### src/rtl/mem_port_arbiter_if.sv
// Shared memory-port bundle: fetch and data requester handshakes plus the memory-side bus.
// The arbiter connects through the slave view; requesters and memory use the master view.
interface mem_port_arbiter_if;
   logic        i_req;
   logic [31:0] i_addr;
   logic        i_done;
   logic [31:0] i_rdata;

   logic        d_req;
   logic        d_we;
   logic [31:0] d_addr;
   logic [31:0] d_wdata;
   logic        d_done;
   logic [31:0] d_rdata;

   logic [31:0] m_addr;
   logic [31:0] m_wdata;
   logic        m_read;
   logic        m_write;
   logic [31:0] m_rdata;

   logic        busy;

   modport slave (
      input  i_req, i_addr, d_req, d_we, d_addr, d_wdata, m_rdata,
      output i_done, i_rdata, d_done, d_rdata, m_addr, m_wdata, m_read, m_write, busy
   );

   modport master (
      output i_req, i_addr, d_req, d_we, d_addr, d_wdata, m_rdata,
      input  i_done, i_rdata, d_done, d_rdata, m_addr, m_wdata, m_read, m_write, busy
   );
endinterface

### src/rtl/mem_port_arbiter.sv
// Round-robin arbiter sharing one memory port between instruction fetch and data access.
// Each access: one ACCESS phase of WAIT+1 cycles on latched values, then a RESP cycle with a done pulse.
module mem_port_arbiter #(
   parameter int WAIT = 0
) (
   input  logic               clk,
   input  logic               reset,
   mem_port_arbiter_if.slave  bus
);

   localparam logic [1:0] S_IDLE   = 2'd0;
   localparam logic [1:0] S_ACCESS = 2'd1;
   localparam logic [1:0] S_RESP   = 2'd2;

   localparam logic OWN_I = 1'b0;
   localparam logic OWN_D = 1'b1;

   logic [1:0]  state;
   logic [3:0]  cnt;
   logic        last;
   logic        owner;
   logic        lat_we;
   logic [31:0] lat_addr;
   logic [31:0] lat_wdata;
   logic [31:0] i_rdata_q;
   logic [31:0] d_rdata_q;
   logic        i_done_q;
   logic        d_done_q;

   logic        any_req;
   logic        grant_d;
   logic        final_cycle;

   // On a tie the requester that was not served last wins.
   always_comb begin
      any_req     = bus.i_req | bus.d_req;
      grant_d     = bus.d_req & (~bus.i_req | (last == OWN_I));
      final_cycle = (state == S_ACCESS) && (cnt == 4'd0);
   end

   always_ff @(posedge clk) begin
      if (reset) begin
         state     <= S_IDLE;
         cnt       <= 4'd0;
         last      <= OWN_D;
         owner     <= OWN_I;
         lat_we    <= 1'b0;
         lat_addr  <= '0;
         lat_wdata <= '0;
         i_rdata_q <= '0;
         d_rdata_q <= '0;
         i_done_q  <= 1'b0;
         d_done_q  <= 1'b0;
      end else begin
         i_done_q <= 1'b0;
         d_done_q <= 1'b0;
         case (state)
            S_IDLE: begin
               if (any_req) begin
                  state     <= S_ACCESS;
                  owner     <= grant_d;
                  last      <= grant_d;
                  lat_addr  <= grant_d ? bus.d_addr : bus.i_addr;
                  lat_wdata <= grant_d ? bus.d_wdata : 32'd0;
                  lat_we    <= grant_d & bus.d_we;
                  cnt       <= 4'(WAIT);
               end
            end
            S_ACCESS: begin
               if (cnt != 4'd0) begin
                  cnt <= cnt - 4'd1;
               end else begin
                  // Read data is taken from the last ACCESS cycle only.
                  if (!lat_we) begin
                     if (owner == OWN_D) d_rdata_q <= bus.m_rdata;
                     else                i_rdata_q <= bus.m_rdata;
                  end
                  if (owner == OWN_D) d_done_q <= 1'b1;
                  else                i_done_q <= 1'b1;
                  state <= S_RESP;
               end
            end
            S_RESP: begin
               state <= S_IDLE;
            end
            default: begin
               state <= S_IDLE;
            end
         endcase
      end
   end

   // Write strobe is gated by reset so an aborted store never commits.
   assign bus.m_addr  = lat_addr;
   assign bus.m_wdata = lat_wdata;
   assign bus.m_read  = (state == S_ACCESS) & ~lat_we;
   assign bus.m_write = final_cycle & lat_we & ~reset;
   assign bus.busy    = (state != S_IDLE);
   assign bus.i_done  = i_done_q;
   assign bus.d_done  = d_done_q;
   assign bus.i_rdata = i_rdata_q;
   assign bus.d_rdata = d_rdata_q;

endmodule

### src/flat_wrapper.sv
// flat-port wrapper written by rule: the top's interface ports become plain ports
module mem_port_arbiter_flat 
#(
   parameter int WAIT = 0
)
  (clk, reset, bus_i_req, bus_i_addr, bus_d_req, bus_d_we, bus_d_addr, bus_d_wdata, bus_m_rdata, bus_i_done, bus_i_rdata, bus_d_done, bus_d_rdata, bus_m_addr, bus_m_wdata, bus_m_read, bus_m_write, bus_busy);
  mem_port_arbiter_if bus_i ();
  input  logic clk;
  input  logic reset;
  input wire logic [$bits(bus_i.i_req)-1:0] bus_i_req;
  input wire logic [$bits(bus_i.i_addr)-1:0] bus_i_addr;
  input wire logic [$bits(bus_i.d_req)-1:0] bus_d_req;
  input wire logic [$bits(bus_i.d_we)-1:0] bus_d_we;
  input wire logic [$bits(bus_i.d_addr)-1:0] bus_d_addr;
  input wire logic [$bits(bus_i.d_wdata)-1:0] bus_d_wdata;
  input wire logic [$bits(bus_i.m_rdata)-1:0] bus_m_rdata;
  output wire logic [$bits(bus_i.i_done)-1:0] bus_i_done;
  output wire logic [$bits(bus_i.i_rdata)-1:0] bus_i_rdata;
  output wire logic [$bits(bus_i.d_done)-1:0] bus_d_done;
  output wire logic [$bits(bus_i.d_rdata)-1:0] bus_d_rdata;
  output wire logic [$bits(bus_i.m_addr)-1:0] bus_m_addr;
  output wire logic [$bits(bus_i.m_wdata)-1:0] bus_m_wdata;
  output wire logic [$bits(bus_i.m_read)-1:0] bus_m_read;
  output wire logic [$bits(bus_i.m_write)-1:0] bus_m_write;
  output wire logic [$bits(bus_i.busy)-1:0] bus_busy;
  assign bus_i.i_req = bus_i_req;
  assign bus_i.i_addr = bus_i_addr;
  assign bus_i.d_req = bus_d_req;
  assign bus_i.d_we = bus_d_we;
  assign bus_i.d_addr = bus_d_addr;
  assign bus_i.d_wdata = bus_d_wdata;
  assign bus_i.m_rdata = bus_m_rdata;
  assign bus_i_done = bus_i.i_done;
  assign bus_i_rdata = bus_i.i_rdata;
  assign bus_d_done = bus_i.d_done;
  assign bus_d_rdata = bus_i.d_rdata;
  assign bus_m_addr = bus_i.m_addr;
  assign bus_m_wdata = bus_i.m_wdata;
  assign bus_m_read = bus_i.m_read;
  assign bus_m_write = bus_i.m_write;
  assign bus_busy = bus_i.busy;
  mem_port_arbiter #(.WAIT(WAIT)) u_core (.clk(clk), .reset(reset), .bus(bus_i));
endmodule
### config.mk
export PLATFORM = ihp-sg13g2
export DESIGN_NAME = mem_port_arbiter_flat
export DESIGN_NICKNAME = d
export VERILOG_FILES = /design/src/rtl/mem_port_arbiter_if.sv /design/src/rtl/mem_port_arbiter.sv /design/src/flat_wrapper.sv
export SDC_FILE = /design/constraint.sdc
export NUM_CORES = 1
export LEC_CHECK = 0
export BUFFER_PORTS_ARGS = -buffer_cell sg13g2_buf_2
export CORE_ASPECT_RATIO = 0.75
export CORE_MARGIN = 35
export CORE_UTILIZATION = 46
export DETAILED_ROUTE_END_ITERATION = 12
export PLACE_DENSITY = 0.78
export SLEW_MARGIN = 20
export SYNTH_ARGS = -nofsm -noshare
export SYNTH_HDL_FRONTEND = slang
export SYNTH_SLANG_ARGS = --single-unit
### constraint.sdc
create_clock -name clk -period 1.26 [get_ports clk]
set_clock_uncertainty 0.15 [all_clocks]
set_input_delay 0.189 -clock clk [delete_from_list [all_inputs] [get_ports clk]]
set_output_delay 0.189 -clock clk [all_outputs]
set_load 0.05 [all_outputs]
### ihp-sg13g2_excerpts/config.mk
# Excerpt of ihp-sg13g2/config.mk
# A value set with ?= is a default, which the design's own settings replace.
export DONT_USE_CELLS += \
sg13g2_lgcp_1 \
sg13g2_sighold \
sg13g2_slgcp_1 \
sg13g2_dfrbp_2
export IO_PLACER_V ?= Metal2
export IO_PLACER_H ?= Metal3
export MIN_ROUTING_LAYER    ?= Metal2
export MAX_ROUTING_LAYER    ?= Metal5
### ihp-sg13g2_excerpts/tech.lef
# Excerpt of ihp-sg13g2/lef/sg13g2_tech.lef
LAYER Metal1
  TYPE ROUTING ;
  DIRECTION HORIZONTAL ;
  PITCH 0.42 ;
  WIDTH 0.16 ;
END Metal1
LAYER Metal2
  TYPE ROUTING ;
  DIRECTION VERTICAL ;
  PITCH 0.48 ;
  WIDTH 0.20 ;
END Metal2
LAYER Metal3
  TYPE ROUTING ;
  DIRECTION HORIZONTAL ;
  PITCH 0.42 ;
  WIDTH 0.20 ;
END Metal3
LAYER Metal4
  TYPE ROUTING ;
  DIRECTION VERTICAL ;
  PITCH 0.48 ;
  WIDTH 0.20 ;
END Metal4
LAYER Metal5
  TYPE ROUTING ;
  DIRECTION HORIZONTAL ;
  PITCH 0.42 ;
  WIDTH 0.20 ;
END Metal5
# Excerpt of ihp-sg13g2/lef/sg13g2_stdcell.lef
SITE CoreSite
  CLASS CORE ;
  SIZE 0.48 BY 3.78 ;
END CoreSite
### ihp-sg13g2_excerpts/setRC.tcl
# Excerpt of ihp-sg13g2/setRC.tcl
# kohm/um and pF/um, for estimates until the routed wires are extracted.
set_layer_rc -layer Metal2 -resistance 2.53519E-03 -capacitance 1.69121E-04
set_layer_rc -layer Metal3 -resistance 1.54329E-03 -capacitance 1.82832E-04
set_layer_rc -layer Metal4 -resistance 6.31424E-04 -capacitance 1.66454E-04
set_layer_rc -layer Metal5 -resistance 6.84051E-04 -capacitance 8.57431E-05
set_wire_rc -signal -resistance 2.07259E-03 -capacitance 1.73072E-04
set_wire_rc -clock -resistance 2.48603E-03 -capacitance 1.44812E-04
### ihp-sg13g2_excerpts/cells.lib
/* Excerpt of the cell library that the flow read, with its values unchanged. Cells: for some kinds
   of gate, the type with the most instances after synthesis (run 1). It also covers part of the
   worst setup path after synthesis (run 1). Delay tables are given for some arcs of that path, cut
   to the rows and columns near its slews and loads. Where several tables fit an arc's edges, the
   slowest sets its delay; tables that set no delay on this path are left out. Other cells,
   attributes and tables are omitted. */
/* ihp-sg13g2/lib/sg13g2_stdcell_typ_1p20V_25C.lib */
library (sg13g2_stdcell_typ_1p20V_25C) {
  delay_model : table_lookup;
  capacitive_load_unit (1,pf);
  leakage_power_unit : "1pW";
  time_unit : "1ns";
  voltage_unit : "1V";
  nom_temperature : 25;
  nom_voltage : 1.2;
  operating_conditions (sg13g2_stdcell_typ_1p20V_25C) {
    process : 1;
    temperature : 25;
    voltage : 1.2;
  }
  lu_table_template (TIMING_DELAY_7x7ds1) {
    variable_1 : input_net_transition;
    variable_2 : total_output_net_capacitance;
  }
  cell (sg13g2_a221oi_1) {
    area : 14.5152;
    cell_leakage_power : 157.856;
    pin (Y) {
      direction : "output";
      function : "!((A1*A2)+(B1*B2)+C1)";
    }
    pin (A1) {
      direction : "input";
      capacitance : 0.00296655;
    }
    pin (A2) {
      direction : "input";
      capacitance : 0.00300247;
    }
    pin (B1) {
      direction : "input";
      capacitance : 0.00292453;
    }
    pin (B2) {
      direction : "input";
      capacitance : 0.00302059;
    }
    pin (C1) {
      direction : "input";
      capacitance : 0.0028559;
    }
  }
  cell (sg13g2_buf_1) {
    area : 7.2576;
    cell_leakage_power : 110.317;
    pin (X) {
      direction : "output";
      function : "A";
    }
    pin (A) {
      direction : "input";
      capacitance : 0.00226339;
    }
  }
  cell (sg13g2_buf_4) {
    area : 14.5152;
    pin (X) {
      direction : "output";
      function : "A";
      timing () {
        related_pin : "A";
        timing_sense : positive_unate;
        timing_type : combinational;
        cell_fall (TIMING_DELAY_7x7ds1) {
          index_1 ("0.0186, 0.0966");
          index_2 ("0.001, 0.0936");
          values ( \
            "0.0624446, 0.126646", \
            "0.0998451, 0.165055" \
          );
        }
      }
    }
    pin (A) {
      direction : "input";
      capacitance : 0.00370215;
    }
  }
  cell (sg13g2_dfrbpq_1) {
    area : 48.9888;
    cell_leakage_power : 510.516;
    pin (Q) {
      direction : "output";
      function : "IQ";
      timing () {
        related_pin : "CLK";
        timing_sense : non_unate;
        timing_type : rising_edge;
        cell_fall (TIMING_DELAY_7x7ds1) {
          index_1 ("0.0186, 0.0966, 0.174");
          index_2 ("0.001, 0.0234");
          values ( \
            "0.154285, 0.209118", \
            "0.191894, 0.246853", \
            "0.217177, 0.272107" \
          );
        }
      }
    }
    pin (CLK) {
      direction : "input";
      capacitance : 0.00276968;
    }
    pin (D) {
      direction : "input";
      capacitance : 0.00141962;
    }
    pin (RESET_B) {
      direction : "input";
      capacitance : 0.00508666;
    }
    ff (IQ,IQN) {
      clear : "RESET_B'";
      clocked_on : "CLK";
      next_state : "D";
    }
  }
  cell (sg13g2_mux2_2) {
    area : 19.9584;
    pin (X) {
      direction : "output";
      function : "(!S*A0)+(S*A1)";
      timing () {
        related_pin : "S";
        timing_sense : negative_unate;
        timing_type : combinational;
        when : "(A0 * !A1)";
        cell_fall (TIMING_DELAY_7x7ds1) {
          index_1 ("0.0186, 0.0966");
          index_2 ("0.001, 0.0468");
          values ( \
            "0.15996, 0.238554", \
            "0.193317, 0.272163" \
          );
        }
      }
    }
    pin (A0) {
      direction : "input";
      capacitance : 0.00277208;
    }
    pin (A1) {
      direction : "input";
      capacitance : 0.00287527;
    }
    pin (S) {
      direction : "input";
      capacitance : 0.00504218;
    }
  }
  cell (sg13g2_nor2b_1) {
    area : 9.072;
    cell_leakage_power : 130.258;
    pin (Y) {
      direction : "output";
      function : "!(A+!B_N)";
    }
    pin (A) {
      direction : "input";
      capacitance : 0.00292348;
    }
    pin (B_N) {
      direction : "input";
      capacitance : 0.00226593;
    }
  }
  cell (sg13g2_nor4_2) {
    area : 21.7728;
    pin (Y) {
      direction : "output";
      function : "!(A+B+C+D)";
      timing () {
        related_pin : "D";
        timing_sense : negative_unate;
        timing_type : combinational;
        cell_rise (TIMING_DELAY_7x7ds1) {
          index_1 ("0.0186, 0.0966");
          index_2 ("0.001, 0.0468");
          values ( \
            "0.0622659, 0.339914", \
            "0.0865372, 0.365531" \
          );
        }
      }
    }
    pin (A) {
      direction : "input";
      capacitance : 0.00575888;
    }
    pin (B) {
      direction : "input";
      capacitance : 0.00571716;
    }
    pin (C) {
      direction : "input";
      capacitance : 0.00567206;
    }
    pin (D) {
      direction : "input";
      capacitance : 0.00553397;
    }
  }
  cell (sg13g2_o21ai_1) {
    area : 9.072;
    cell_leakage_power : 126.64;
    pin (Y) {
      direction : "output";
      function : "!((A1+A2)*B1)";
    }
    pin (A1) {
      direction : "input";
      capacitance : 0.00337155;
    }
    pin (A2) {
      direction : "input";
      capacitance : 0.0033406;
    }
    pin (B1) {
      direction : "input";
      capacitance : 0.00320963;
    }
  }
}
[The excerpt's cells in the synthesized netlist (run 1)]
Cells by type
  dfrbpq_1: count 139, area of all instances 6809.4 um2
  nor2b_1: count 96, area of all instances 870.9 um2
  o21ai_1: count 72, area of all instances 653.2 um2
  buf_1: count 65, area of all instances 471.7 um2
  a221oi_1: count 64, area of all instances 929.0 um2
  mux2_2: count 18, area of all instances 359.3 um2
  nor4_2: count 2, area of all instances 43.5 um2
  buf_4: count 1, area of all instances 14.5 um2
  other types (17): count 223, area of all instances 2469.4 um2
  all cells: count 680, area of all instances 12621.0 um2

[Worst setup path after synthesis (run 1), arc by arc]
No wires, ideal clock.
Start of the path
  path type: register -> register
  clock arrival at the launching flip-flop: 0.0000 ns
Arcs
  dfrbpq_1: timing arc CLK to Q, edge in and out rise to fall, input slew 0.0000 ns, fanout 6, load 0.0167 pF, arc delay 0.1837 ns
  or4_1: timing arc B to X, edge in and out fall to fall, input slew 0.0594 ns, fanout 1, load 0.0036 pF, arc delay 0.2051 ns
  buf_4: timing arc A to X, edge in and out fall to fall, input slew 0.0439 ns, fanout 5, load 0.0194 pF, arc delay 0.0873 ns
  nor4_2: timing arc D to Y, edge in and out fall to rise, input slew 0.0305 ns, fanout 5, load 0.0363 pF, arc delay 0.2802 ns
  buf_8: timing arc A to X, edge in and out rise to rise, input slew 0.3585 ns, fanout 10, load 0.0510 pF, arc delay 0.1802 ns
  mux2_2: timing arc S to X, edge in and out rise to fall, input slew 0.0522 ns, fanout 1, load 0.0014 pF, arc delay 0.1750 ns
At the end point
  data arrival time: 1.1116 ns
  data required time: 0.9870 ns
  slack: -0.1246 ns

==> impl_metrics.tcl, run 1 <==
set metrics [dict create \
    yosys.area.top_type "dfrbpq_1" \
    netlist_area_sq_mm 0.0126 \
    syn2layout_area_growth_pct 62.6 \
    crit_family "simple AND/OR/NAND/NOR gates" \
    syn_area_per_cell_sq_um 18.6 \
    rsz0062_at_grt "yes" \
    wl_metal4_um 2440 \
    slew_violations 0 \
    clockBufferDepth 3 \
    violations "fanout limit, setup timing" \
    n_antenna_cell 0 \
    synthSimpleGateAreaFrac_pct 14.4 \
    drt-initial-drc-count 692 \
    insertion_delay_ns 0.37 \
    wire_per_inst_um 32.5 \
    fill_cells 1028 \
    synth_compound_area_share_pct 15.2 \
    grt_pass1_vias 7736 \
    grt_use_total_pct 9.92 \
    ys_types 25 \
    first_pass_iters 5 \
    routed_via_density 5.72 \
    taps 0 \
    cap_viol_max_count 0 \
    power_density_mw_per_mm2 684 \
    port_buffers 265 \
    metal3WireLength_um 18400 \
    grt-ovfl-total 0 \
    root_buffer "buf_8" \
    die-height_um 213 \
    ff2ff_path_depth 6 \
    io_pins 266 \
    layout_commonest_cell "buf_2" \
    antenna_left 0 \
    antenna_found_initial 0 \
    drc_errors 0 \
    seq_area_frac_synth_pct 54.0 \
    ir_drop_uv 9810 \
    worst_setup_path_start_kind "flop" \
    synth_xor_area_share_pct 0 \
    hold_end "u_core.bus.m_addr[2]" \
    routed_wl_um 43400 \
    routabilityCongestion 0.604 \
    end_kind "output port" \
    wl_metal2_um 22400 \
    cp_max_fo 2 \
    synth_seq_cells 139 \
    layout_common_cells "buf_2, tiehi, dfrbpq_1" \
    slowest_delay_ns 0.21 \
    hold_viol 0 \
    grt_max_degree 17 \
    synthMuxAreaShare_pct 9.46 \
    drive_above_1_share_pct 31.0 \
    dieArea_sq_mm 0.0558 \
    cts_tree "done" \
    crit_arrival_ns 1.14 \
    worst-setup-path-type "flop to output port" \
    max_freq_mhz 674 \
    start_util_pct 47.2 \
    worst_pin_slew_ns 0.201 \
    crit_slowest_cell "or4_1" \
    holdPathStages 4 \
    synth_area_leaders "dfrbpq_1, a221oi_1, nor2b_1" \
    clock-sinks 139 \
    ys_warn_count 1 \
    cts_buffers 49 \
    p_leak_uw 0.594 \
    fin_tns_setup_ns -3.67 \
    r2r-start "u_core.cnt[3]" \
    status "complete, but fails checks" \
    place_hpwl_um 31400 \
    dr_total_vias 7626 \
    drv_fanout 1 \
    clk_pin_slew_worst_paths_ns 0.03 \
    path_cells "or4_1, buf_1, nor3_2, and2_1, buf_8" \
    chipWidth_um 261 \
    synth_comb_area_leader "compound AO/OA/AOI/OAI gates" \
    slew_headroom_pct 92.0 \
    setup_viol 65 \
    grt_pass1_wl_um 61800 \
    path_buf_inv 2 \
    coreArea_sq_mm 0.0267 \
    synth_top_area_share_pct 54.0 \
    finalCritPeriodShare_pct 118 \
    holdWs_ns 0.0174 \
    reg2reg_to "u_core.bus.i_rdata[30]" \
    row_count 37 \
    hold_class "input pin to flop" \
    nets 1457 \
    min_period_ns 1.48 \
    rrSetupSlack_ns -0.09 \
    required_ns 0.92 \
    synthCells 680 \
    routed.top_layer "Metal5" \
    htree_levels 5 \
    min-delay-start "bus_d_addr[2]" \
    setup_ws_ns -0.224 \
]
timing repair:
| action | in CTS | in global routing |
|---|---|---|
| gates resized for setup | 12 | 20 |
| hold endpoints to repair | 131 | 0 |
| hold buffers | 108 | 0 |
| endpoints found under the setup margin | 63 | 116 |
| pin swaps | 2 | 4 |
| setup buffers | 11 | 1 |
report_power, final:
| group | switching [uW] | internal, uW |
|---|---|---|
| sequential | 106 | 6320 |
| clock | 1660 | 3790 |
| combinational | 1210 | 947 |
| total | 2980 | 11100 |
worst min-delay path: cells and delay by family:
family                 cells  cell delay, ns
buffers and inverters      1            0.06
AO/OA/AOI/OAI              2            0.19
AND/OR/NAND/NOR            1            0.07
worst max-delay path by stage:
stage	from	end	slack (ns)	depth (start not counted)
finish	u_core.cnt[3]	bus_m_write	-0.22	5
global route	u_core.cnt[3]	bus_m_write	-0.31	5
CTS	u_core.cnt[3]	bus_m_write	-0.23	5
detailed placement	u_core.cnt[3]	u_core.bus.d_rdata[21]	-0.05	5
global placement	u_core.cnt[3]	u_core.bus.i_rdata[26]	-0.02	5
floorplan	u_core.cnt[0]	u_core.bus.i_rdata[0]	-0.11	5
kinds of logic after synthesis:
| logic type | Yosys count |
|---|---|
| AND/OR/NAND/NOR | 191 |
| AO/OA/AOI/OAI | 173 |
| flip-flops | 139 |
| buffers and inverters | 112 |
| multiplexers | 64 |
| other | 1 |
synth_stat cells:
cell type	instances
inv_1	38
mux2_2	18
nand3_1	3
dfrbpq_1	139
nor2_1	6
nor3_1	4
nor2b_1	96
or2_1	1
tiehi	1
a221oi_1	64
buf_4	1
o21ai_1	72
a21oi_1	36
buf_2	1
buf_1	65
buf_8	7
a21o_1	1
or4_1	2
mux2_1	46
nand2b_1	4
nand4_1	35
nor4_2	2
nand2_1	1
or2_2	1
and2_1	36
area by class of cell:
cell class,instances,area [sq um],area share [%]
Tie cell,139,1010,4.92
Inverter,38,212,1.03
Timing Repair Buffer,529,5960,29.1
Multi-Input combinational cell,428,4960,24.2
Clock inverter,11,59.9,0.292
Clock buffer,49,1500,7.33
Sequential cell,139,6810,33.2
flip-flops by register name, summed over array words and instances (netlist names):
name	flops
u_core.bus.d_rdata	32
u_core.bus.i_rdata	32
u_core.bus.m_addr	32
u_core.bus.m_wdata	32
u_core.cnt	4
u_core.state	2
u_core.bus.d_done	1
u_core.bus.i_done	1
u_core.last	1
u_core.lat_we	1
u_core.owner	1
metrics by stage:
stage	util (%)	setup WS [ns]	total power, uW	std cells	cell area [sq um]
final	76.8	-0.224	14000	1333	20500
after global routing	76.8	-0.310	14400	1333	20500
after CTS	76.3	-0.229	13900	1332	20400
after detailed placement	63.3	-0.0485	8280	1153	16900
after global placement	63.3	-0.0170	8240	1153	16900
after floorplan	-	-0.113	7540	818	13600
layer usage:
layer / vias up / global-route usage, %
Metal1: 3707 / -
Metal2: 3548 / 24.7
Metal3: 357 / 15.4
Metal4: 14 / 0.636
Metal5: - / 0
No activity file was read; power rests on OpenSTA's default activity.
==> inputs of run 2 (changes only) <==
--- a/config.mk
+++ b/config.mk
@@ -11,6 +11,9 @@
 export CORE_UTILIZATION = 46
 export DETAILED_ROUTE_END_ITERATION = 12
 export PLACE_DENSITY = 0.78
+export REMOVE_ABC_BUFFERS = 1
+export SETUP_SLACK_MARGIN = 0.5
+export SKIP_LAST_GASP = 1
 export SLEW_MARGIN = 20
 export SYNTH_ARGS = -nofsm -noshare
 export SYNTH_HDL_FRONTEND = slang
==> impl_metrics.tcl, run 2 (synthesized netlist as in run 1, its figures left out) <==
set metrics [dict create \
    path_cells "nand2b_1, buf_2, nor3_2, and2_2, buf_8" \
    max_freq_mhz 651 \
    dieArea_sq_mm 0.0558 \
    slew_headroom_pct 90.3 \
    antenna_found_initial 0 \
    chipWidth_um 261 \
    clockBufferDepth 3 \
    ir_drop_uv 13400 \
    hold_class "input pin to flop" \
    setup_ws_ns -0.275 \
    required_ns 0.92 \
    wl_metal2_um 30200 \
    end_kind "output port" \
    setup_viol 124 \
    metal3WireLength_um 21900 \
    syn2layout_area_growth_pct 92.9 \
    holdWs_ns -0.0892 \
    cap_viol_max_count 0 \
    wire_per_inst_um 40.6 \
    antenna_left 0 \
    r2r-start "u_core.state[1]" \
    first_pass_iters 5 \
    worst_pin_slew_ns 0.244 \
    ff2ff_path_depth 11 \
    final_area_sq_mm 0.0243 \
    grt_pass1_wl_um 74900 \
    grt_max_degree 17 \
    wl_metal4_um 7080 \
    insertion_delay_ns 0.37 \
    reg2reg_to "u_core.bus.d_done" \
    status "complete, but fails checks" \
    row_count 37 \
    coreArea_sq_mm 0.0267 \
    die-height_um 213 \
    sequentialPowerShare_pct 43.1 \
    pwr-share-clk_pct 36.9 \
    routed_via_density 6.43 \
    drc_errors 0 \
    layout_commonest_cell "buf_8" \
    slew_violations 0 \
    drv_fanout 1 \
    rsz0062_at_grt "yes" \
    slowest_delay_ns 0.20 \
    power_density_mw_per_mm2 625 \
    port_buffers 265 \
    p_comb_share_pct 20.0 \
    clock-sinks 139 \
    power.switching_uw 3450 \
    place_hpwl_um 30900 \
    nets 1586 \
    taps 0 \
    postPlaceCellArea_sq_mm 0.0170 \
    crit_arrival_ns 1.20 \
    grt_pass1_vias 8510 \
    drt-initial-drc-count 1234 \
    postLayoutCoreUtil_pct 91.1 \
    dr_total_vias 9403 \
    crit_slowest_cell "dfrbpq_2" \
    min_period_ns 1.53 \
    worst-setup-path-type "flop to output port" \
    grt_use_total_pct 12.2 \
    drive_above_1_share_pct 39.9 \
    p_leak_uw 0.512 \
    routed.top_layer "Metal5" \
    violations "hold timing, fanout limit, setup timing" \
    worst_setup_path_start_kind "flop" \
    clk_pin_slew_worst_paths_ns 0.03 \
    routed_wl_um 59300 \
    finalCritPeriodShare_pct 122 \
    critical_path.startpoint "u_core.state[1]" \
    swShare_pct 22.7 \
    intPower_uw 11800 \
    start_util_pct 47.2 \
    htree_levels 5 \
    crit_end "bus_m_write" \
    fin_tns_setup_ns -15.23 \
    root_buffer "buf_8" \
    layout_common_cells "buf_8, buf_1, buf_2" \
    n_antenna_cell 0 \
    routabilityCongestion 0.586 \
    rrSetupSlack_ns -0.27 \
    cp_max_fo 2 \
    cts_buffers 49 \
    holdPathStages 3 \
    hold_viol 5 \
    io_pins 266 \
    grt-ovfl-total 0 \
    cts_tree "done" \
]
[run 2: power by group through the flow]
stage	logic (uW)	registers [uW]	clock network [uW]
2_1_floorplan	592	6850	0
6_report	3040	6560	5620
3_5_place_dp	1840	6450	0
4_1_cts	2710	6530	5460
5_1_grt	3160	6570	5810
3_3_place_gp	1810	6450	0
[run 2: worst min path at each step]
stage | slack [ns] | from | endpoint
after floorplan | 0.09 | reset | u_core.bus.m_wdata[0]
after global routing | -0.11 | bus_i_addr[31] | u_core.bus.m_addr[31]
after CTS | -0.11 | bus_i_addr[31] | u_core.bus.m_addr[31]
final | -0.09 | bus_i_addr[31] | u_core.bus.m_addr[31]
after detailed placement | 0.14 | u_core.bus.m_addr[6] | u_core.bus.m_addr[6]
after global placement | 0.14 | u_core.bus.m_addr[31] | u_core.bus.m_addr[31]
[run 2: final cells by class]
cell class | count | area, sq um
fill | 576 | 2370
inverter | 38 | 209
multi-input combinational | 428 | 5020
timing repair buffer | 658 | 9500
clock inverter | 11 | 59.9
clock buffer | 49 | 1500
tie | 139 | 1010
sequential | 139 | 7050
[run 2: critical path: cells and delay by family (launching register included)]
family	cells	cell delay, ns
flops	1	0.20
buf+inv	2	0.21
simple gates	3	0.42
[run 2: what timing repair did]
item / 4_1_cts / 5_1_grt
setup endpoints to repair: 272 / 272
hold buffers: 92 / 1
resized for setup: 464 / 51
pin swaps: 107 / 65
cloned: 0 / 0
endpoints found under the hold margin: 131 / 10
setup buffers: 85 / 70
[run 2: per-stage QoR]
| stage | hold WS, ns | total power [uW] | setup WS [ns] | cells |
|---|---|---|---|---|
| 2_1_floorplan | 0.0917 | 7440 | -1.39 | 744 |
| 3_3_place_gp | 0.137 | 8250 | -0.000970 | 1154 |
| 3_5_place_dp | 0.142 | 8290 | -0.0372 | 1154 |
| 4_1_cts | -0.112 | 14700 | -0.221 | 1391 |
| 5_1_grt | -0.107 | 15500 | -0.342 | 1462 |
| 6_report | -0.0892 | 15200 | -0.275 | 1462 |
[run 2: per-layer routing]
metal	track usage (%)	vias to the layer above
Metal5	0	-
Metal4	0.996	30
Metal3	16.3	884
Metal2	33.5	4523
Metal1	-	3966
==> inputs of run 3 (changes only) <==
--- a/config.mk
+++ b/config.mk
@@ -12,7 +12,7 @@
 export DETAILED_ROUTE_END_ITERATION = 12
 export PLACE_DENSITY = 0.78
 export REMOVE_ABC_BUFFERS = 1
-export SETUP_SLACK_MARGIN = 0.5
+export SETUP_SLACK_MARGIN = 0.02
 export SKIP_LAST_GASP = 1
 export SLEW_MARGIN = 20
 export SYNTH_ARGS = -nofsm -noshare
==> impl_metrics.tcl, run 3 (synthesized netlist as in run 1, its figures left out) <==
set metrics [dict create \
    place_ws_ns -0.0372 \
    layout_commonest_cell "buf_2" \
    worst_setup_path_start_kind "flop" \
    routed_wl_um 42500 \
    drive_above_1_share_pct 32.0 \
    path_buf_inv 3 \
    worst-setup-path-type "flop to output port" \
    row_count 37 \
    clock-sinks 139 \
    grt_max_degree 17 \
    multi_input_area_sq_mm 0.00496 \
    layout_common_cells "buf_2, dfrbpq_1, tiehi" \
    setup_ws_ns -0.212 \
    grt-ovfl-total 0 \
    finalCritPeriodShare_pct 117 \
    place_hpwl_um 30900 \
    cp_max_fo 3 \
    root_buffer "buf_8" \
    slew_violations 0 \
    chipWidth_um 261 \
    routabilityCongestion 0.586 \
    cts_buffers 49 \
    end_kind "output port" \
    slew_headroom_pct 92.9 \
    die-height_um 213 \
    drv_fanout 1 \
    p_leak_uw 0.591 \
    status "complete, but fails checks" \
    drc_errors 0 \
    io_pins 266 \
    required_ns 0.92 \
    cts_tree "done" \
    worst_pin_slew_ns 0.178 \
    ir_drop_uv 13200 \
    dr_total_vias 7425 \
    crit_family "buffers and inverters" \
    power_density_mw_per_mm2 680 \
    port_buffers 265 \
    cap_viol_max_count 0 \
    crit_slowest_cell "dfrbpq_1" \
    coreArea_sq_mm 0.0267 \
    first_pass_iters 5 \
    grt_pass1_wl_um 59000 \
    clockBufferDepth 3 \
    drt-initial-drc-count 568 \
    path_cells "nand2b_1, buf_1, buf_1, nor2_1, buf_4" \
    start_util_pct 47.2 \
    grt_pass1_vias 7590 \
    clk_pin_slew_worst_paths_ns 0.03 \
    hold_class "input pin to flop" \
    antenna_found_initial 0 \
    crit_arrival_ns 1.13 \
    seq_area_sq_mm 0.00681 \
    rsz0062_at_grt "yes" \
    insertion_delay_ns 0.37 \
    max_freq_mhz 680 \
    setup_viol 70 \
    instances_no_fill 1337 \
    grt_use_total_pct 9.48 \
    htree_levels 5 \
    nets 1461 \
    routed_via_density 5.55 \
    hold_viol 0 \
    cpMostUsedCell "buf_1" \
    dp_cells 1154 \
    n_antenna_cell 0 \
    violations "fanout limit, setup timing" \
    syn2layout_area_growth_pct 63.6 \
    dieArea_sq_mm 0.0558 \
    wire_per_inst_um 31.8 \
    min_period_ns 1.47 \
    slowest_delay_ns 0.20 \
    taps 0 \
    fill_cells 1006 \
    total_power_uw 14000 \
    antenna_left 0 \
]
-- run 3: cell count changes in the layout (fill, tap and decap cells not counted), sizes merged --
cell,before,now
dlygate4sd3,93,104
dlygate4sd2,0,1
buf,614,477
-- run 3: power breakdown --
group	total (uW)	switching [uW]	internal [uW]
combinational	2180	1210	974
clock	5440	1660	3790
sequential	6410	95.9	6320
-- run 3: timing repair --
item,CTS,global route
endpoints found under the setup margin,88,127
setup buffers,9,10
hold buffers,105,0
resized for setup,17,33
endpoints found under the hold margin,131,0
pin swaps,4,16
-- run 3: per-stage QoR --
| stage | utilization [%] | instance area (sq um) | hold slack [ns] | setup TNS, ns |
|---|---|---|---|---|
| after floorplan | - | 13000 | 0.0917 | -153.13 |
| after global placement | 63.6 | 17000 | 0.137 | -0.00148 |
| after detailed placement | 63.6 | 17000 | 0.142 | -0.298 |
| after CTS | 76.6 | 20500 | 0.000699 | -3.95 |
| after global routing | 77.3 | 20600 | 0.00394 | -9.65 |
| final | 77.3 | 20600 | 0.0170 | -6.24 |
-- run 3: metal layers --
layer	GRT usage, %	wire length, um	vias up
Metal4	0.230	1550	0
Metal3	14.3	17500	231
Metal2	24.5	23500	3480
Metal5	0	0	-
Metal1	-	-	3714
-- run 3: final timing paths --
path | depth (start not counted) | slack, ns | start | end
setup / recovery | 5 | -0.21 | u_core.state[0] | bus_m_read
hold reg to reg | 2 | 0.15 | u_core.bus.m_addr[25] | u_core.bus.m_addr[25]
hold / removal | 4 | 0.02 | bus_d_addr[17] | u_core.bus.m_addr[17]
setup reg to reg | 10 | -0.17 | u_core.cnt[3] | u_core.bus.d_done
-- run 3: area by class of cell --
type / instances / share of cell area, %
clock buffers: 49 / 7.29
clock inverters: 11 / 0.290
multi-input cells: 428 / 24.0
inverters: 38 / 1.02
repair buffers: 533 / 29.5
tie cells: 139 / 4.89
flip-flops and latches: 139 / 33.0
-- run 3: worst min-delay path, stage by stage --
cell      delay [ns]
buf_2           0.06
and2_1          0.07
a221oi_1        0.10
a221oi_1        0.08
